===== src/rtl/load_store_unit.sv =====
// Multi-cycle load/store unit between the core datapath and the memory bus.
// Handles sized and extended accesses, byte enables, misalignment and ack timeout.
module load_store_unit #(
    parameter int unsigned DATA_WIDTH     = 32,
    parameter int unsigned ADDR_WIDTH     = 32,
    parameter int unsigned TIMEOUT_CYCLES = 255
) (
    input  logic                    clk,
    input  logic                    reset,
    input  logic                    req,
    input  logic                    we,
    input  logic [2:0]              funct3,
    input  logic [ADDR_WIDTH-1:0]   addr,
    input  logic [DATA_WIDTH-1:0]   wdata,
    output logic                    busy,
    output logic                    done,
    output logic [DATA_WIDTH-1:0]   rdata,
    output logic                    misaligned,
    output logic                    bus_error,
    output logic                    memory_read,
    output logic                    memory_write,
    output logic [ADDR_WIDTH-1:0]   address,
    output logic [DATA_WIDTH-1:0]   write_data,
    output logic [DATA_WIDTH/8-1:0] byte_enable,
    input  logic [DATA_WIDTH-1:0]   read_data,
    input  logic                    ack
);
    localparam int unsigned BE_W   = DATA_WIDTH / 8;
    localparam int unsigned LANE_W = $clog2(BE_W);
    localparam int unsigned CNT_W  = 16;
    localparam logic [CNT_W-1:0] CNT_LAST = CNT_W'(TIMEOUT_CYCLES - 1);

    typedef enum logic [1:0] {S_IDLE, S_REQ, S_DONE} state_t;

    state_t                r_state, w_state_nxt;
    logic                  r_busy, r_done, r_misaligned, r_bus_error, r_rd, r_wr;
    logic [DATA_WIDTH-1:0] r_rdata, r_wdata;
    logic [ADDR_WIDTH-1:0] r_address;
    logic [BE_W-1:0]       r_be;
    logic                  r_we, r_zext;
    logic [1:0]            r_size;
    logic [LANE_W-1:0]     r_lane;
    logic [CNT_W-1:0]      r_cnt;

    logic                  w_busy_nxt, w_done_nxt, w_mis_nxt, w_berr_nxt, w_rd_nxt, w_wr_nxt;
    logic [DATA_WIDTH-1:0] w_rdata_nxt, w_wdata_nxt;
    logic [ADDR_WIDTH-1:0] w_address_nxt;
    logic [BE_W-1:0]       w_be_nxt;
    logic                  w_we_nxt, w_zext_nxt;
    logic [1:0]            w_size_nxt;
    logic [LANE_W-1:0]     w_lane_nxt;
    logic [CNT_W-1:0]      w_cnt_nxt;

    logic                  w_misaligned;
    logic [LANE_W-1:0]     w_lane;
    logic [BE_W-1:0]       w_be_mask;
    logic [DATA_WIDTH-1:0] w_wdata_rep;
    logic [DATA_WIDTH-1:0] w_shifted;
    logic [DATA_WIDTH-1:0] w_load;

    assign w_lane = addr[LANE_W-1:0];

    // Request decode: alignment, lane mask and replicated store data
    always_comb begin
        w_misaligned = 1'b0;
        w_be_mask    = BE_W'(8'h01);
        w_wdata_rep  = wdata;
        case (funct3[1:0])
            2'd0: begin
                w_be_mask   = BE_W'(8'h01);
                w_wdata_rep = {BE_W{wdata[7:0]}};
            end
            2'd1: begin
                w_misaligned = addr[0];
                w_be_mask    = BE_W'(8'h03);
                w_wdata_rep  = {(BE_W/2){wdata[15:0]}};
            end
            2'd2: begin
                w_misaligned = |addr[1:0];
                w_be_mask    = BE_W'(8'h0F);
                w_wdata_rep  = {(BE_W/4){wdata[31:0]}};
            end
            default: begin
                // A double access cannot be served on a 32-bit bus at all
                w_misaligned = (DATA_WIDTH == 32) || (|addr[2:0]);
                w_be_mask    = BE_W'(8'hFF);
                w_wdata_rep  = wdata;
            end
        endcase
    end

    assign w_shifted = read_data >> {r_lane, 3'b000};

    // Load extraction from the latched size, lane and extension mode
    always_comb begin
        case (r_size)
            2'd0:    w_load = r_zext ? DATA_WIDTH'(w_shifted[7:0])
                                     : DATA_WIDTH'($signed(w_shifted[7:0]));
            2'd1:    w_load = r_zext ? DATA_WIDTH'(w_shifted[15:0])
                                     : DATA_WIDTH'($signed(w_shifted[15:0]));
            2'd2:    w_load = r_zext ? DATA_WIDTH'(w_shifted[31:0])
                                     : DATA_WIDTH'($signed(w_shifted[31:0]));
            default: w_load = w_shifted;
        endcase
    end

    // State and output registers
    always_ff @(posedge clk or negedge reset) begin
        if (!reset) begin
            r_state      <= S_IDLE;
            r_busy       <= 1'b0;
            r_done       <= 1'b0;
            r_misaligned <= 1'b0;
            r_bus_error  <= 1'b0;
            r_rd         <= 1'b0;
            r_wr         <= 1'b0;
            r_rdata      <= '0;
            r_wdata      <= '0;
            r_address    <= '0;
            r_be         <= '0;
            r_we         <= 1'b0;
            r_zext       <= 1'b0;
            r_size       <= 2'd0;
            r_lane       <= '0;
            r_cnt        <= '0;
        end else begin
            r_state      <= w_state_nxt;
            r_busy       <= w_busy_nxt;
            r_done       <= w_done_nxt;
            r_misaligned <= w_mis_nxt;
            r_bus_error  <= w_berr_nxt;
            r_rd         <= w_rd_nxt;
            r_wr         <= w_wr_nxt;
            r_rdata      <= w_rdata_nxt;
            r_wdata      <= w_wdata_nxt;
            r_address    <= w_address_nxt;
            r_be         <= w_be_nxt;
            r_we         <= w_we_nxt;
            r_zext       <= w_zext_nxt;
            r_size       <= w_size_nxt;
            r_lane       <= w_lane_nxt;
            r_cnt        <= w_cnt_nxt;
        end
    end

    // Next state; a misaligned request spends one strobe-free cycle in REQ
    // so its done lands at the same latency as the fastest bus access
    always_comb begin
        w_state_nxt = r_state;
        case (r_state)
            S_IDLE:  if (req) w_state_nxt = S_REQ;
            S_REQ:   if (r_misaligned || ack || (r_cnt == CNT_LAST)) w_state_nxt = S_DONE;
            S_DONE:  w_state_nxt = S_IDLE;
            default: w_state_nxt = S_IDLE;
        endcase
    end

    // Next values of all registered outputs and request context
    always_comb begin
        w_busy_nxt    = (w_state_nxt != S_IDLE);
        w_done_nxt    = (w_state_nxt == S_DONE);
        w_mis_nxt     = r_misaligned;
        w_berr_nxt    = r_bus_error;
        w_rd_nxt      = r_rd;
        w_wr_nxt      = r_wr;
        w_rdata_nxt   = r_rdata;
        w_wdata_nxt   = r_wdata;
        w_address_nxt = r_address;
        w_be_nxt      = r_be;
        w_we_nxt      = r_we;
        w_zext_nxt    = r_zext;
        w_size_nxt    = r_size;
        w_lane_nxt    = r_lane;
        w_cnt_nxt     = r_cnt;
        case (r_state)
            S_IDLE: begin
                if (req) begin
                    w_we_nxt   = we;
                    w_zext_nxt = funct3[2];
                    w_size_nxt = funct3[1:0];
                    w_lane_nxt = w_lane;
                    w_mis_nxt  = w_misaligned;
                    w_berr_nxt = 1'b0;
                    w_cnt_nxt  = '0;
                    if (!w_misaligned) begin
                        w_rd_nxt      = !we;
                        w_wr_nxt      = we;
                        w_address_nxt = {addr[ADDR_WIDTH-1:LANE_W], LANE_W'(0)};
                        w_be_nxt      = w_be_mask << w_lane;
                        w_wdata_nxt   = w_wdata_rep;
                    end
                end
            end
            S_REQ: begin
                if (!r_misaligned) begin
                    w_cnt_nxt = r_cnt + CNT_W'(1);
                    if (ack) begin
                        w_rd_nxt = 1'b0;
                        w_wr_nxt = 1'b0;
                        if (!r_we) w_rdata_nxt = w_load;
                    end else if (r_cnt == CNT_LAST) begin
                        w_rd_nxt   = 1'b0;
                        w_wr_nxt   = 1'b0;
                        w_berr_nxt = 1'b1;
                    end
                end
            end
            default: ;
        endcase
    end

    assign busy         = r_busy;
    assign done         = r_done;
    assign rdata        = r_rdata;
    assign misaligned   = r_misaligned;
    assign bus_error    = r_bus_error;
    assign memory_read  = r_rd;
    assign memory_write = r_wr;
    assign address      = r_address;
    assign write_data   = r_wdata;
    assign byte_enable  = r_be;

endmodule


===== config.mk =====
export PLATFORM = ihp-sg13g2
export DESIGN_NAME = load_store_unit
export DESIGN_NICKNAME = d
export VERILOG_FILES = /design/src/rtl/load_store_unit.sv
export SDC_FILE = /design/constraint.sdc
export NUM_CORES = 1
export LEC_CHECK = 0
export ABC_AREA = 0
export ABC_CLOCK_PERIOD_IN_PS = 1700
export BUFFER_PORTS_ARGS = -buffer_cell sg13g2_buf_2
export CORE_UTILIZATION = 50
export DETAILED_ROUTE_END_ITERATION = 12
export GPL_ROUTABILITY_DRIVEN = 1
export GPL_TIMING_DRIVEN = 0
export PLACE_DENSITY = 0.79
export REMOVE_ABC_BUFFERS = 1
export SYNTH_ARGS = -nofsm -noshare
export SYNTH_HDL_FRONTEND = slang
export SYNTH_SLANG_ARGS = --single-unit

===== constraint.sdc =====
create_clock -name clk -period 1.7 [get_ports clk]
set_input_delay 0 -clock clk [delete_from_list [all_inputs] [get_ports clk]]
set_output_delay 0 -clock clk [all_outputs]
set_load 0.02 [all_outputs]

* Word-level counts from Yosys, hierarchy flattened
Cells that the tools add are included.
Word-level totals: register bits 128, bits of input ports 104, output and inout bits 106, word-level logic and storage cells 75
Cells by class: add/sub/neg operators 1, equal/unequal tests 12, shift-type cells 2, multiplexer cells 26, bitwise logic cells 3, reduce and logical (&&, ||, !) cells 15
Operators with widths (number):
- $pmux W32 S2 | 2
- $mux W32 | 2
- $mux W16 | 2
- $pmux W16 S2 | 1
- $shr A32 B5 Y32 | 1
- $add A16 B1 Y16 const B | 1
- $eq A16 B8 Y1 const B | 1
- $mux W1 | 11
- $ne A2 B2 Y1 const B | 5
- $reduce_and A5 Y1 | 2
- $pmux W4 S2 | 1
- $eq A2 B1 Y1 const B | 3
- $logic_not A2 Y1 | 3
- $pmux W1 S2 | 3
- $reduce_and A3 Y1 | 2
- $eq A2 B2 Y1 const B | 2
- $mux W2 | 2
- $pmux W2 S2 | 1
- $reduce_and A4 Y1 | 1
- $reduce_bool A2 Y1 | 2
- $shl A4 B2 Y4 | 1
- $ne A3 B3 Y1 const B | 1
- $not A1 Y1 | 3
- $pmux W1 S3 | 1
- 4 further kinds | 5

* Depth between registers and ports, before layout
Gate-level depths: netlist of the first run.
depth after elaboration 5, depth in mapped cells 7, gate-level depth less buffers 4

* Worst setup path before layout of the first run
OpenSTA, ideal clock, no wires.
path type register -> register, start point reg r_misaligned (netlist: misaligned), end point reg r_cnt[8], library setup time 0.124 ns, arrival 0.922 ns, required time 1.576 ns, path slack 0.654 ns, stages on the path, launching flop included 7, buffers on the path 2, period minus slack after synthesis 1.046 ns, cell sequence dfrbpq_1 -> buf_2 -> and2_1 -> or4_1 -> buf_2 -> or3_2 -> a21oi_1
On the way: word-level cells in the longest chain between the ends 2
RTL lines:
- start: declaration | RTL line 36 | logic r_busy, r_done, r_misaligned, r_bus_error, r_rd, r_wr;
- start signal: assignment | RTL line 130 | r_misaligned <= w_mis_nxt;
- $ne A2 B2 Y1 (no source line)
- $reduce_and A3 Y1 (no source line)
- end signal: assignment | RTL line 142 | r_cnt <= w_cnt_nxt;
- end: declaration | RTL line 43 | logic [CNT_W-1:0] r_cnt;
No other way between the ends. A chain may end at the register's enable or synchronous reset.

==> load_flow_metrics.sql, run 1 <==
INSERT INTO impl_metrics (metric_group, metric, value, unit) VALUES
('floorplanning', 'die_footprint', '34800', 'sq um'),
('routing', 'route.metal3.wl', '13240', 'um'),
('timing', 'rsz0062_at_grt', 'false', ''),
('power', 'static-leakage-power', '533.7', 'nW'),
('final_layout', 'final_cell_mix', '219 x sg13g2_buf_2, 127 x sg13g2_dfrbpq_1, 99 x sg13g2_dlygate4sd3_1, 93 x sg13g2_mux2_1, 65 x sg13g2_buf_1', ''),
('routing', 'routed-via-count', '6491', ''),
('final_layout', 'post_route_cells_drive_above_1_share', '0.2794', ''),
('routing', 'route.detailed.drc', '0', ''),
('timing', 'fin_skew', '0.009231', 'ns'),
('routing', 'drt_first_iter_violations', '520', ''),
('clock_network', 'count_of_h_tree_levels_built_during_cts', '5', ''),
('yosys', 'netlist-cell-type-count', '36', ''),
('critical_path', 'cp_common_cell', 'sg13g2_buf_1', ''),
('status', 'outcome', 'finished, violations left', ''),
('critical_path', 'cp-end-kind', 'flip-flop', ''),
('routing', 'firstDrtPassIters', '5', ''),
('global_routing', 'grt_antenna_before_repair', '0', ''),
('place', 'numPortBuffers', '207', ''),
('floorplanning', 'die_y', '186.5', 'um'),
('routing', 'drt-wirelength-per-cell', '34.69', 'um'),
('critical_path', 'timing.critical_path.required', '1.94', 'ns'),
('clock_network', 'root_buffer_cell', 'sg13g2_buf_8', ''),
('floorplanning', 'rows', '39', ''),
('floorplanning', 'io-pin-count', '210', ''),
('clock_network', 'path_clk_slew', '0.02', 'ns'),
('power', 'totalPowerFinal', '14.49', 'mW'),
('floorplanning', 'overall_die_width', '186.5', 'um'),
('power', 'power_switching', '4.077', 'mW'),
('place', 'gp_routability_congestion', '0.5433', ''),
('critical_path', 'critical_path.max_fanout', '8', ''),
('yosys', 'synth_seq_area_share', '0.5419', ''),
('final_layout', 'n_fill_cell', '854', ''),
('timing', 'final_hold_viol_count', '0', ''),
('global_routing', 'global_route.usage.total', '0.1295', ''),
('timing', 'maxSlewHeadroom', '0.8441', ''),
('final_layout', 'num-nets-final', '1093', ''),
('clock_network', 'cts-buffers-inserted', '49', ''),
('final_layout', 'instances_no_fill', '988', ''),
('global_routing', 'grt_pass1_vias', '6475', ''),
('status', 'violations', 'fanout limit', ''),
('yosys', 'syn_area', '11480', 'sq um'),
('routing', 'final_antenna_net_count', '0', ''),
('min_path', 'worst_min_path_class', 'primary input to asynchronous set/reset pin', ''),
('yosys', 'synth_top_area_frac', '0.5419', ''),
('yosys', 'netlist.top_cell.by_area', 'sg13g2_dfrbpq_1', ''),
('timing', 'final.period_utilization', '0.9470', ''),
('critical_path', 'timing.setup.critical_path_class', 'flip-flop to flip-flop', ''),
('final_layout', 'diodes', '0', ''),
('timing', 'achievable-frequency', '621.2', 'MHz'),
('power', 'clock_power_share', '0.272', ''),
('job', 'maxCapViolations', '0', ''),
('place', 'dp_cells', '837', ''),
('timing', 'timing.final.setup_violations', '0', ''),
('yosys', 'ys.warnings.count', '1', ''),
('final_layout', 'layout.cells.most_common', 'sg13g2_buf_2', ''),
('place', 'dp_hpwl', '22200', 'um'),
('power', 'intPower', '10.41', 'mW'),
('global_routing', 'grt_pass1_wl', '50380', 'um'),
('power', 'power_switching_share', '0.2813', ''),
('floorplanning', 'floorplan.initialDensity', '0.5151', ''),
('timing', 'fanout_violations', '1', ''),
('routing', 'wirelength_metal2', '18520', 'um'),
('critical_path', 'cp_data_arrival_time', '1.85', 'ns'),
('global_routing', 'grt_max_degree', '17', ''),
('critical_path', 'timing.critical_path.cells', 'nand2b_2 -> or4_1 -> buf_1 -> buf_1 -> buf_1 -> buf_1 -> a21oi_1 -> a22oi_1', ''),
('power', 'sequentialPowerShare', '0.439', ''),
('clock_network', 'clk_latency', '0.37', 'ns'),
('critical_path', 'worst_path_max_delay_cell', 'sg13g2_or4_1', ''),
('critical_path', 'cpPeakStageDelay', '0.28', 'ns'),
('clock_network', 'clock_sink_count', '127', ''),
('timing', 'finalWorstSetupSlack', '0.09016', 'ns');
state kept, by name, indices dropped and copies added, names as in the netlist:
name	count
memory_read	1
done	1
r_lane	2
misaligned	1
address	30
write_data	32
r_we	1
r_cnt	16
bus_error	1
r_zext	1
busy	1
r_state	1
r_size	2
memory_write	1
byte_enable	4
rdata	32
power by group through the flow:
stage	clock network (mW)	logic (mW)	registers, mW
2_1_floorplan	0	1.57	6.95
3_3_place_gp	0	3.73	6.38
3_5_place_dp	0	3.85	6.32
4_1_cts	3.92	4.03	6.30
5_1_grt	4.11	4.45	6.45
6_report	3.95	4.18	6.37
worst max-delay path, delay by kind of cell, from the launching register on:
kind / cells / cell delay (ns)
simple gates: 2 / 0.47
flops: 1 / 0.22
buf+inv: 4 / 0.58
compound gates: 2 / 0.20
cell families (layout without fill, tap and decap cells):
group                     count (synthesis)  after routing  share of synthesized area
and+or+nand+nor                         157            157                     0.1277
muxes                                    93             93                     0.1470
buffers and inverters                    83            470                    0.06480
xor gates and xnor gates                  4              4                   0.005057
other                                     1              2                  0.0006322
DFF                                     127            127                     0.5419
AOI/OAI and AO/OA                       135            135                     0.1129
Yosys cell counts (all sizes together):
cell / count
o21ai: 46
and2: 15
nand2b: 3
inv: 37
or2: 10
nand3: 14
nand2: 35
nor2b: 24
nand4: 8
a22oi: 31
dfrbpq: 127
nor2: 19
mux2: 93
tielo: 1
nand3b: 3
buf: 46
or3: 7
or4: 6
xnor2: 3
nor3: 5
and3: 2
and4: 1
xor2: 1
a21o: 3
nor4: 5
a21oi: 55
per-stage QoR:
step,util,instance area [sq um]
floorplan,-,10950
global placement,0.5753,12820
detailed placement,0.5998,13370
CTS,0.7402,16500
global route,0.7416,16530
finish,0.7416,16530
worst paths after layout:
| kind | slack (ns) | cells past startpoint | endpoint | start |
|---|---|---|---|---|
| hold / removal | 0.004 | 2 | rdata[30]$_DFFE_PN0P_ | reset |
| setup / recovery | 0.09 | 8 | rdata[19]$_DFFE_PN0P_ | done$_DFF_PN0_ |
| max in group asynchronous | 0.95 | 5 | write_data[20]$_DFFE_PN0P_ | reset |
| hold reg to reg | 0.29 | 2 | bus_error$_DFFE_PN0P_ | bus_error$_DFFE_PN0P_ |
| min in group clk | 0.03 | 3 | r_size[0]$_DFFE_PN0P_ | funct3[0] |
| setup reg to reg | 0.09 | 8 | rdata[19]$_DFFE_PN0P_ | done$_DFF_PN0_ |
layer usage:
layer   part of all wire  global-route usage  up-vias
Metal5                 0                   0        -
Metal2              0.54              0.3541     3145
Metal4             0.073            0.008754        0
Metal1                 -                   -     2971
Metal3              0.39              0.1752      375
final cells by class:
type,instances,area [sq um],area share
Clock inverter,1,5.443,0.0003293
Timing Repair Buffer,383,4075,0.2465
Inverter,37,201.4,0.01218
Sequential cell,127,6222,0.3764
Clock buffer,49,1504,0.09099
Multi-Input combinational cell,389,4509,0.2727
Tie cell,2,14.52,0.0008781
what timing repair did:
| item | 4_1_cts | 5_1_grt |
|---|---|---|
| resized for setup | 2 | 10 |
| setup buffers | 0 | 2 |
| pin swaps | 0 | 1 |
| endpoints found under the hold margin | 103 | 0 |
| hold buffers | 99 | 0 |
| endpoints found under the setup margin | 16 | 29 |
No activity file was read; power rests on OpenSTA's default activity.
==> inputs of run 2 (changes only) <==
--- a/config.mk
+++ b/config.mk
@@ -8,11 +8,12 @@
 export ABC_AREA = 0
 export ABC_CLOCK_PERIOD_IN_PS = 1700
 export BUFFER_PORTS_ARGS = -buffer_cell sg13g2_buf_2
-export CORE_UTILIZATION = 50
+export CORE_ASPECT_RATIO = 0.6
+export CORE_UTILIZATION = 54
 export DETAILED_ROUTE_END_ITERATION = 12
 export GPL_ROUTABILITY_DRIVEN = 1
 export GPL_TIMING_DRIVEN = 0
-export PLACE_DENSITY = 0.79
+export PLACE_DENSITY = 0.84
 export REMOVE_ABC_BUFFERS = 1
 export SYNTH_ARGS = -nofsm -noshare
 export SYNTH_HDL_FRONTEND = slang
==> run 2 against run 1 <==
Effect of this change:
- the flow still finishes with violations (fanout limit)
- count of clock-buffer cells in the layout unchanged
- worst setup slack improved by 0.026 ns
- cell area decreased by 0.72%
- sequential power hardly changed
- clock power is essentially flat
- cell count is 0.71% lower
- global-route usage is 0.76 points higher
==> load_flow_metrics.sql, run 2 (same netlist as run 1, synthesis figures left out) <==
INSERT INTO impl_metrics (metric_group, metric, value, unit) VALUES
('timing', 'timing.final.crit_period', '1.584', 'ns'),
('routing', 'drt_first_iter_violations', '550', ''),
('timing', 'fin_skew', '0.01001', 'ns'),
('timing', 'achievable-frequency', '631.4', 'MHz'),
('floorplanning', 'core_area', '20570', 'sq um'),
('critical_path', 'timing.critical_path.cells', 'buf_1 -> nor2_1 -> nand4_1 -> buf_1 -> buf_2 -> buf_2 -> buf_2 -> mux2_1', ''),
('timing', 'timing.final.setup_violations', '0', ''),
('final_layout', 'multi_input_logic_area', '4509', 'sq um'),
('routing', 'final_antenna_net_count', '0', ''),
('clock_network', 'root_buffer_cell', 'sg13g2_buf_8', ''),
('critical_path', 'cp-end-kind', 'flip-flop', ''),
('critical_path', 'timing.setup.critical_path_class', 'flip-flop to flip-flop', ''),
('timing', 'final_max_slew_viol_count', '0', ''),
('min_path', 'worst_min_path_class', 'primary input to flip-flop', ''),
('power', 'ir_worst_vdd', '12.20', 'mV'),
('critical_path', 'critPathTopFamily', 'buffers and inverters', ''),
('floorplanning', 'taps', '0', ''),
('final_layout', 'post_route_cells_drive_above_1_share', '0.2732', ''),
('floorplanning', 'die_footprint', '33030', 'sq um'),
('clock_network', 'clk_latency', '0.37', 'ns'),
('critical_path', 'cp_data_arrival_time', '1.82', 'ns'),
('floorplanning', 'die_y', '148.0', 'um'),
('routing', 'totalWireLength', '34300', 'um'),
('floorplanning', 'rows', '29', ''),
('clock_network', 'path_clk_slew', '0.03', 'ns'),
('timing', 'fanout_violations', '1', ''),
('routing', 'routed-via-count', '6364', ''),
('clock_network', 'cts.repair_timing.setup_buffer_count', '0', ''),
('clock_network', 'count_of_h_tree_levels_built_during_cts', '5', ''),
('timing', 'final_hold_viol_count', '0', ''),
('critical_path', 'worst_path_max_delay_cell', 'sg13g2_mux2_1', ''),
('clock_network', 'clock_tree_from_tritoncts', 'done', ''),
('clock_network', 'cts_buffer_depth', '3', ''),
('power', 'power_per_cell_area', '877.7', 'nW/um^2'),
('place', 'gp_routability_congestion', '0.5914', ''),
('clock_network', 'cts-buffers-inserted', '49', ''),
('timing', 'worst-slew-pin-transition', '0.4458', 'ns'),
('final_layout', 'n_fill_cell', '729', ''),
('timing', 'totalNegativeSetupSlack', '0', 'ns'),
('critical_path', 'critical_path.max_fanout', '8', ''),
('power', 'static-leakage-power', '432.6', 'nW'),
('global_routing', 'grt_pass1_wl', '51200', 'um'),
('global_routing', 'global_route.usage.total', '0.1371', ''),
('status', 'violations', 'fanout limit', ''),
('final_layout', 'area_growth_syn_to_layout', '42.94', '%'),
('final_layout', 'design_area', '16410', 'sq um'),
('clock_network', 'clock_sink_count', '127', ''),
('critical_path', 'cpPeakStageDelay', '0.21', 'ns'),
('final_layout', 'layout.cells.most_common', 'sg13g2_buf_2', ''),
('final_layout', 'ff_latch_area', '6222', 'sq um'),
('floorplanning', 'floorplan.initialDensity', '0.5581', ''),
('floorplanning', 'io-pin-count', '210', ''),
('final_layout', 'diodes', '0', ''),
('final_layout', 'final_cell_mix', '211 x sg13g2_buf_2, 127 x sg13g2_dfrbpq_1, 93 x sg13g2_mux2_1, 93 x sg13g2_dlygate4sd3_1, 72 x sg13g2_buf_1', ''),
('routing', 'firstDrtPassIters', '5', ''),
('floorplanning', 'overall_die_width', '223.2', 'um'),
('routing', 'route.detailed.drc', '0', ''),
('global_routing', 'grt_max_degree', '17', ''),
('routing', 'drt-wirelength-per-cell', '34.96', 'um'),
('final_layout', 'num-nets-final', '1086', ''),
('place', 'dpl-instance-area', '13380', 'sq um'),
('job', 'maxCapViolations', '0', ''),
('place', 'numPortBuffers', '207', ''),
('global_routing', 'globalRoute.totalOverflow', '0', ''),
('timing', 'final.period_utilization', '0.9316', ''),
('critical_path', 'cp_common_cell', 'sg13g2_buf_2', ''),
('critical_path', 'timing.critical_path.required', '1.94', 'ns'),
('global_routing', 'grt_antenna_before_repair', '0', ''),
('timing', 'rsz0062_at_grt', 'false', ''),
('critical_path', 'critical_path.startpoint_type', 'flip-flop', ''),
('critical_path', 'path_buf_inv', '5', ''),
('place', 'dp_hpwl', '23070', 'um'),
('routing', 'routed_via_density', '6.487', ''),
('status', 'outcome', 'finished, violations left', ''),
('global_routing', 'grt_pass1_vias', '6412', ''),
('timing', 'maxSlewHeadroom', '0.8222', '');
==> run 2: cell count changes in the layout (fill, tap and decap cells not counted) <==
cell	before	now
sg13g2_buf_1	65	72
sg13g2_buf_2	219	211
sg13g2_dlygate4sd3_1	99	93
==> run 2: final timing paths <==
| path | startpoint | endpoint | slack (ns) | cells after the start |
|---|---|---|---|---|
| worst max-delay path | r_state[0]$_DFF_PN0_ | write_data[29]$_DFFE_PN0P_ | 0.12 | 8 |
| worst min-delay path | read_data[23] | rdata[23]$_DFFE_PN0P_ | 0.03 | 4 |
| worst max register to register | r_state[0]$_DFF_PN0_ | write_data[29]$_DFFE_PN0P_ | 0.12 | 8 |
| worst min register to register | write_data[17]$_DFFE_PN0P_ | write_data[17]$_DFFE_PN0P_ | 0.29 | 2 |
| max in group asynchronous | reset | address[5]$_DFFE_PN0P_ | 0.50 | 6 |
| min in group asynchronous | reset | address[2]$_DFFE_PN0P_ | 0.36 | 3 |
==> run 2: final cells by class <==
class,count,area share
Tie cell,2,0.0008845
Sequential cell,127,0.3791
Timing Repair Buffer,376,0.2410
Inverter,37,0.01227
Multi-Input combinational cell,389,0.2747
Clock buffer,49,0.09165
Clock inverter,1,0.0003317
==> run 2: metrics by stage <==
stage | worst slack, ns | hold slack [ns] | power [mW] | utilization | instances
3_3_place_gp | -3.386 | 0.1912 | 10.07 | 0.6233 | 762
2_1_floorplan | -2.083 | 0.09557 | 8.517 | - | 555
5_1_grt | 0.006856 | 0.02121 | 14.95 | 0.7977 | 981
6_report | 0.1162 | 0.02741 | 14.40 | 0.7977 | 981
3_5_place_dp | -0.3050 | 0.1916 | 10.18 | 0.6501 | 838
4_1_cts | 0.05851 | 0.0004071 | 14.26 | 0.7975 | 981
==> run 2: per-layer routing <==
| metal | routed length [um] | GRT usage | vias up |
|---|---|---|---|
| Metal4 | 2879 | 0.02366 | 7 |
| Metal3 | 13940 | 0.1952 | 361 |
| Metal5 | 19 | 0 | - |
| Metal1 | - | - | 2972 |
| Metal2 | 17460 | 0.3534 | 3024 |
==> run 2: worst reg2reg max path: stages, from the launching register on <==
cell and delay [ns]:
sg13g2_dfrbpq_1 0.20, sg13g2_buf_1 0.18, sg13g2_nor2_1 0.09, sg13g2_nand4_1 0.06
sg13g2_buf_1 0.18, sg13g2_buf_2 0.19, sg13g2_buf_2 0.17, sg13g2_buf_2 0.19
sg13g2_mux2_1 0.21
==> run 2: report_power, final <==
part	internal, mW	total, mW	switching, mW
Combinational	1.80	4.10	2.30
Clock	2.78	3.94	1.15
Sequential	5.80	6.36	0.560
==> run 2: repair_timing <==
action,CTS,global route
cloned,0,0
hold endpoints to repair,96,0
gates resized for setup,2,2
hold buffers,93,0
setup endpoints to repair,6,8
==> inputs of run 3 (changes only) <==
--- a/config.mk
+++ b/config.mk
@@ -6,7 +6,7 @@
 export NUM_CORES = 1
 export LEC_CHECK = 0
 export ABC_AREA = 0
-export ABC_CLOCK_PERIOD_IN_PS = 1700
+export ABC_CLOCK_PERIOD_IN_PS = 1900
 export BUFFER_PORTS_ARGS = -buffer_cell sg13g2_buf_2
 export CORE_ASPECT_RATIO = 0.6
 export CORE_UTILIZATION = 54
==> constraint.sdc (replaced) <==
create_clock -name clk -period 1.9 [get_ports clk]
set_input_delay 0 -clock clk [delete_from_list [all_inputs] [get_ports clk]]
set_output_delay 0 -clock clk [all_outputs]
set_load 0.02 [all_outputs]
==> run 3 against run 2 <==
Effect of this change:
- first-iteration DRC count is 7.5% higher
- die area unchanged
- clock power decreased by 11%
- count of clock-buffer cells in the layout stayed put
- critical path depth is the same
- wire length hardly changed
- cell count did not move
- the run still ends with fanout limit unresolved
- register-to-register slack better by 0.07 ns
- critical endpoint unchanged
- core utilization about the same
- combinational power is 10% lower
==> load_flow_metrics.sql, run 3 (same netlist as run 1, synthesis figures left out) <==
INSERT INTO impl_metrics (metric_group, metric, value, unit) VALUES
('status', 'outcome', 'finished, violations left', ''),
('status', 'violations', 'fanout limit', ''),
('final_layout', 'layout.cells.most_common', 'sg13g2_buf_2', ''),
('final_layout', 'area_growth_syn_to_layout', '42.89', '%'),
('timing', 'final_max_slew_viol_count', '0', ''),
('final_layout', 'ff_latch_area', '6222', 'sq um'),
('floorplanning', 'die_y', '148.0', 'um'),
('clock_network', 'path_clk_slew', '0.03', 'ns'),
('routing', 'route.detailed.drc', '0', ''),
('timing', 'worst-slew-pin-transition', '0.4275', 'ns'),
('routing', 'drt-wirelength-per-cell', '34.97', 'um'),
('floorplanning', 'floorplan.initialDensity', '0.5581', ''),
('critical_path', 'path_buf_inv', '5', ''),
('final_layout', 'instances_no_fill', '981', ''),
('critical_path', 'worst_path_max_delay_cell', 'sg13g2_buf_1', ''),
('critical_path', 'cp-end-kind', 'flip-flop', ''),
('global_routing', 'grt_pass1_vias', '6367', ''),
('timing', 'final.period_utilization', '0.9017', ''),
('critical_path', 'timing.setup.critical_path_class', 'flip-flop to flip-flop', ''),
('timing', 'totalNegativeSetupSlack', '0', 'ns'),
('power', 'ir_worst_vdd', '10.91', 'mV'),
('routing', 'routed_via_density', '6.485', ''),
('power', 'static-leakage-power', '436.0', 'nW'),
('critical_path', 'timing.critical_path.cells', 'buf_1 -> nor2_1 -> nand4_1 -> buf_1 -> buf_1 -> buf_1 -> buf_2 -> mux2_1', ''),
('clock_network', 'root_buffer_cell', 'sg13g2_buf_8', ''),
('clock_network', 'cts-buffers-inserted', '49', ''),
('job', 'maxCapViolations', '0', ''),
('clock_network', 'cts_buffer_depth', '3', ''),
('floorplanning', 'overall_die_width', '223.2', 'um'),
('routing', 'firstDrtPassIters', '5', ''),
('final_layout', 'diodes', '0', ''),
('place', 'gp_routability_congestion', '0.5914', ''),
('global_routing', 'grt_antenna_before_repair', '0', ''),
('timing', 'timing.final.setup_violations', '0', ''),
('place', 'dp_hpwl', '23070', 'um'),
('critical_path', 'cpPeakStageDelay', '0.24', 'ns'),
('critical_path', 'critical_path.max_fanout', '8', ''),
('routing', 'final_antenna_net_count', '0', ''),
('clock_network', 'cts.repair_timing.setup_buffer_count', '0', ''),
('clock_network', 'clock_sink_count', '127', ''),
('min_path', 'worst_min_path_class', 'primary input to flip-flop', ''),
('timing', 'timing.final.crit_period', '1.713', 'ns'),
('critical_path', 'cp_common_cell', 'sg13g2_buf_1', ''),
('floorplanning', 'core_area', '20570', 'sq um'),
('clock_network', 'count_of_h_tree_levels_built_during_cts', '5', ''),
('critical_path', 'critPathTopFamily', 'buffers and inverters', ''),
('final_layout', 'num-nets-final', '1086', ''),
('place', 'numPortBuffers', '207', ''),
('clock_network', 'clock_tree_from_tritoncts', 'done', ''),
('routing', 'routed-via-count', '6362', ''),
('timing', 'maxSlewHeadroom', '0.8295', ''),
('timing', 'fanout_violations', '1', ''),
('global_routing', 'grt_max_degree', '17', ''),
('timing', 'final_hold_viol_count', '0', ''),
('critical_path', 'critical_path.startpoint_type', 'flip-flop', ''),
('routing', 'totalWireLength', '34300', 'um'),
('global_routing', 'globalRoute.totalOverflow', '0', ''),
('global_routing', 'global_route.usage.total', '0.1369', ''),
('floorplanning', 'die_footprint', '33030', 'sq um'),
('timing', 'fin_skew', '0.007898', 'ns'),
('timing', 'worst_hold_slack', '0.02777', 'ns'),
('global_routing', 'grt_pass1_wl', '51080', 'um'),
('floorplanning', 'rows', '29', ''),
('timing', 'rsz0062_at_grt', 'false', ''),
('final_layout', 'post_route_cells_drive_above_1_share', '0.2701', ''),
('timing', 'achievable-frequency', '583.7', 'MHz'),
('final_layout', 'multi_input_logic_area', '4509', 'sq um'),
('routing', 'drt_first_iter_violations', '591', ''),
('floorplanning', 'io-pin-count', '210', ''),
('final_layout', 'n_fill_cell', '716', ''),
('power', 'power_per_cell_area', '785.4', 'nW/um^2'),
('critical_path', 'timing.critical_path.required', '2.14', 'ns'),
('critical_path', 'cp_data_arrival_time', '1.95', 'ns'),
('final_layout', 'final_cell_mix', '208 x sg13g2_buf_2, 127 x sg13g2_dfrbpq_1, 93 x sg13g2_mux2_1, 93 x sg13g2_dlygate4sd3_1, 75 x sg13g2_buf_1', ''),
('clock_network', 'clk_latency', '0.36', 'ns'),
('place', 'dp_cells', '838', ''),
('floorplanning', 'taps', '0', '');
==> run 3: what timing repair did <==
item / CTS / global route
hold buffers: 93 / 0
endpoints found under the hold margin: 96 / 0
setup endpoints to repair: 0 / 7
resized for setup: 0 / 1
==> run 3: final timing paths <==
path / startpoint / to / slack, ns / depth (start not counted)
max: r_state[0]$_DFF_PN0_ / write_data[29]$_DFFE_PN0P_ / 0.19 / 8
min: read_data[23] / rdata[23]$_DFFE_PN0P_ / 0.03 / 4
max reg2reg: r_state[0]$_DFF_PN0_ / write_data[29]$_DFFE_PN0P_ / 0.19 / 8
min reg2reg: write_data[17]$_DFFE_PN0P_ / write_data[17]$_DFFE_PN0P_ / 0.29 / 2
max in group asynchronous: reset / address[5]$_DFFE_PN0P_ / 0.67 / 6
min in group asynchronous: reset / address[2]$_DFFE_PN0P_ / 0.37 / 3
==> run 3: where the power goes <==
| part | switching [mW] | internal, mW | total [mW] |
|---|---|---|---|
| sequential | 0.502 | 5.19 | 5.69 |
| combinational | 2.06 | 1.61 | 3.67 |
| clock | 1.02 | 2.49 | 3.52 |
| total | 3.59 | 9.29 | 12.9 |
==> run 3: per-layer routing <==
metal / GRT usage / wire length (um) / vias to the layer above
Metal1: - / - / 2967
Metal2: 0.3557 / 17470 / 3009
Metal3: 0.1959 / 14060 / 377
Metal4: 0.01983 / 2756 / 9
Metal5: 0 / 13 / -
==> run 3: worst min-delay path, stage by stage <==
cell and delay (ns):
sg13g2_buf_2 0.07, sg13g2_mux2_1 0.10, sg13g2_a21oi_1 0.07, sg13g2_a22oi_1 0.08
==> run 3: layout make-up <==
type                       count  share of cell area
clock buffer                  49             0.09168
clock inverter                 1           0.0003318
inverter                      37             0.01228
multi-input combinational    389              0.2748
sequential                   127              0.3792
tie                            2           0.0008848
timing repair buffer         376              0.2408
==> run 3: through the flow <==
stage                       util  instance area (sq um)  power [mW]  worst slack [ns]
final                     0.7974                  16410       12.88            0.1868
after floorplan                -                  10950       7.621            -1.883
after CTS                 0.7973                  16400       12.75            0.1208
after global placement    0.6233                  12820       9.011            -3.186
after global routing      0.7974                  16410       13.37           0.04574
after detailed placement  0.6501                  13380       9.112           -0.1050
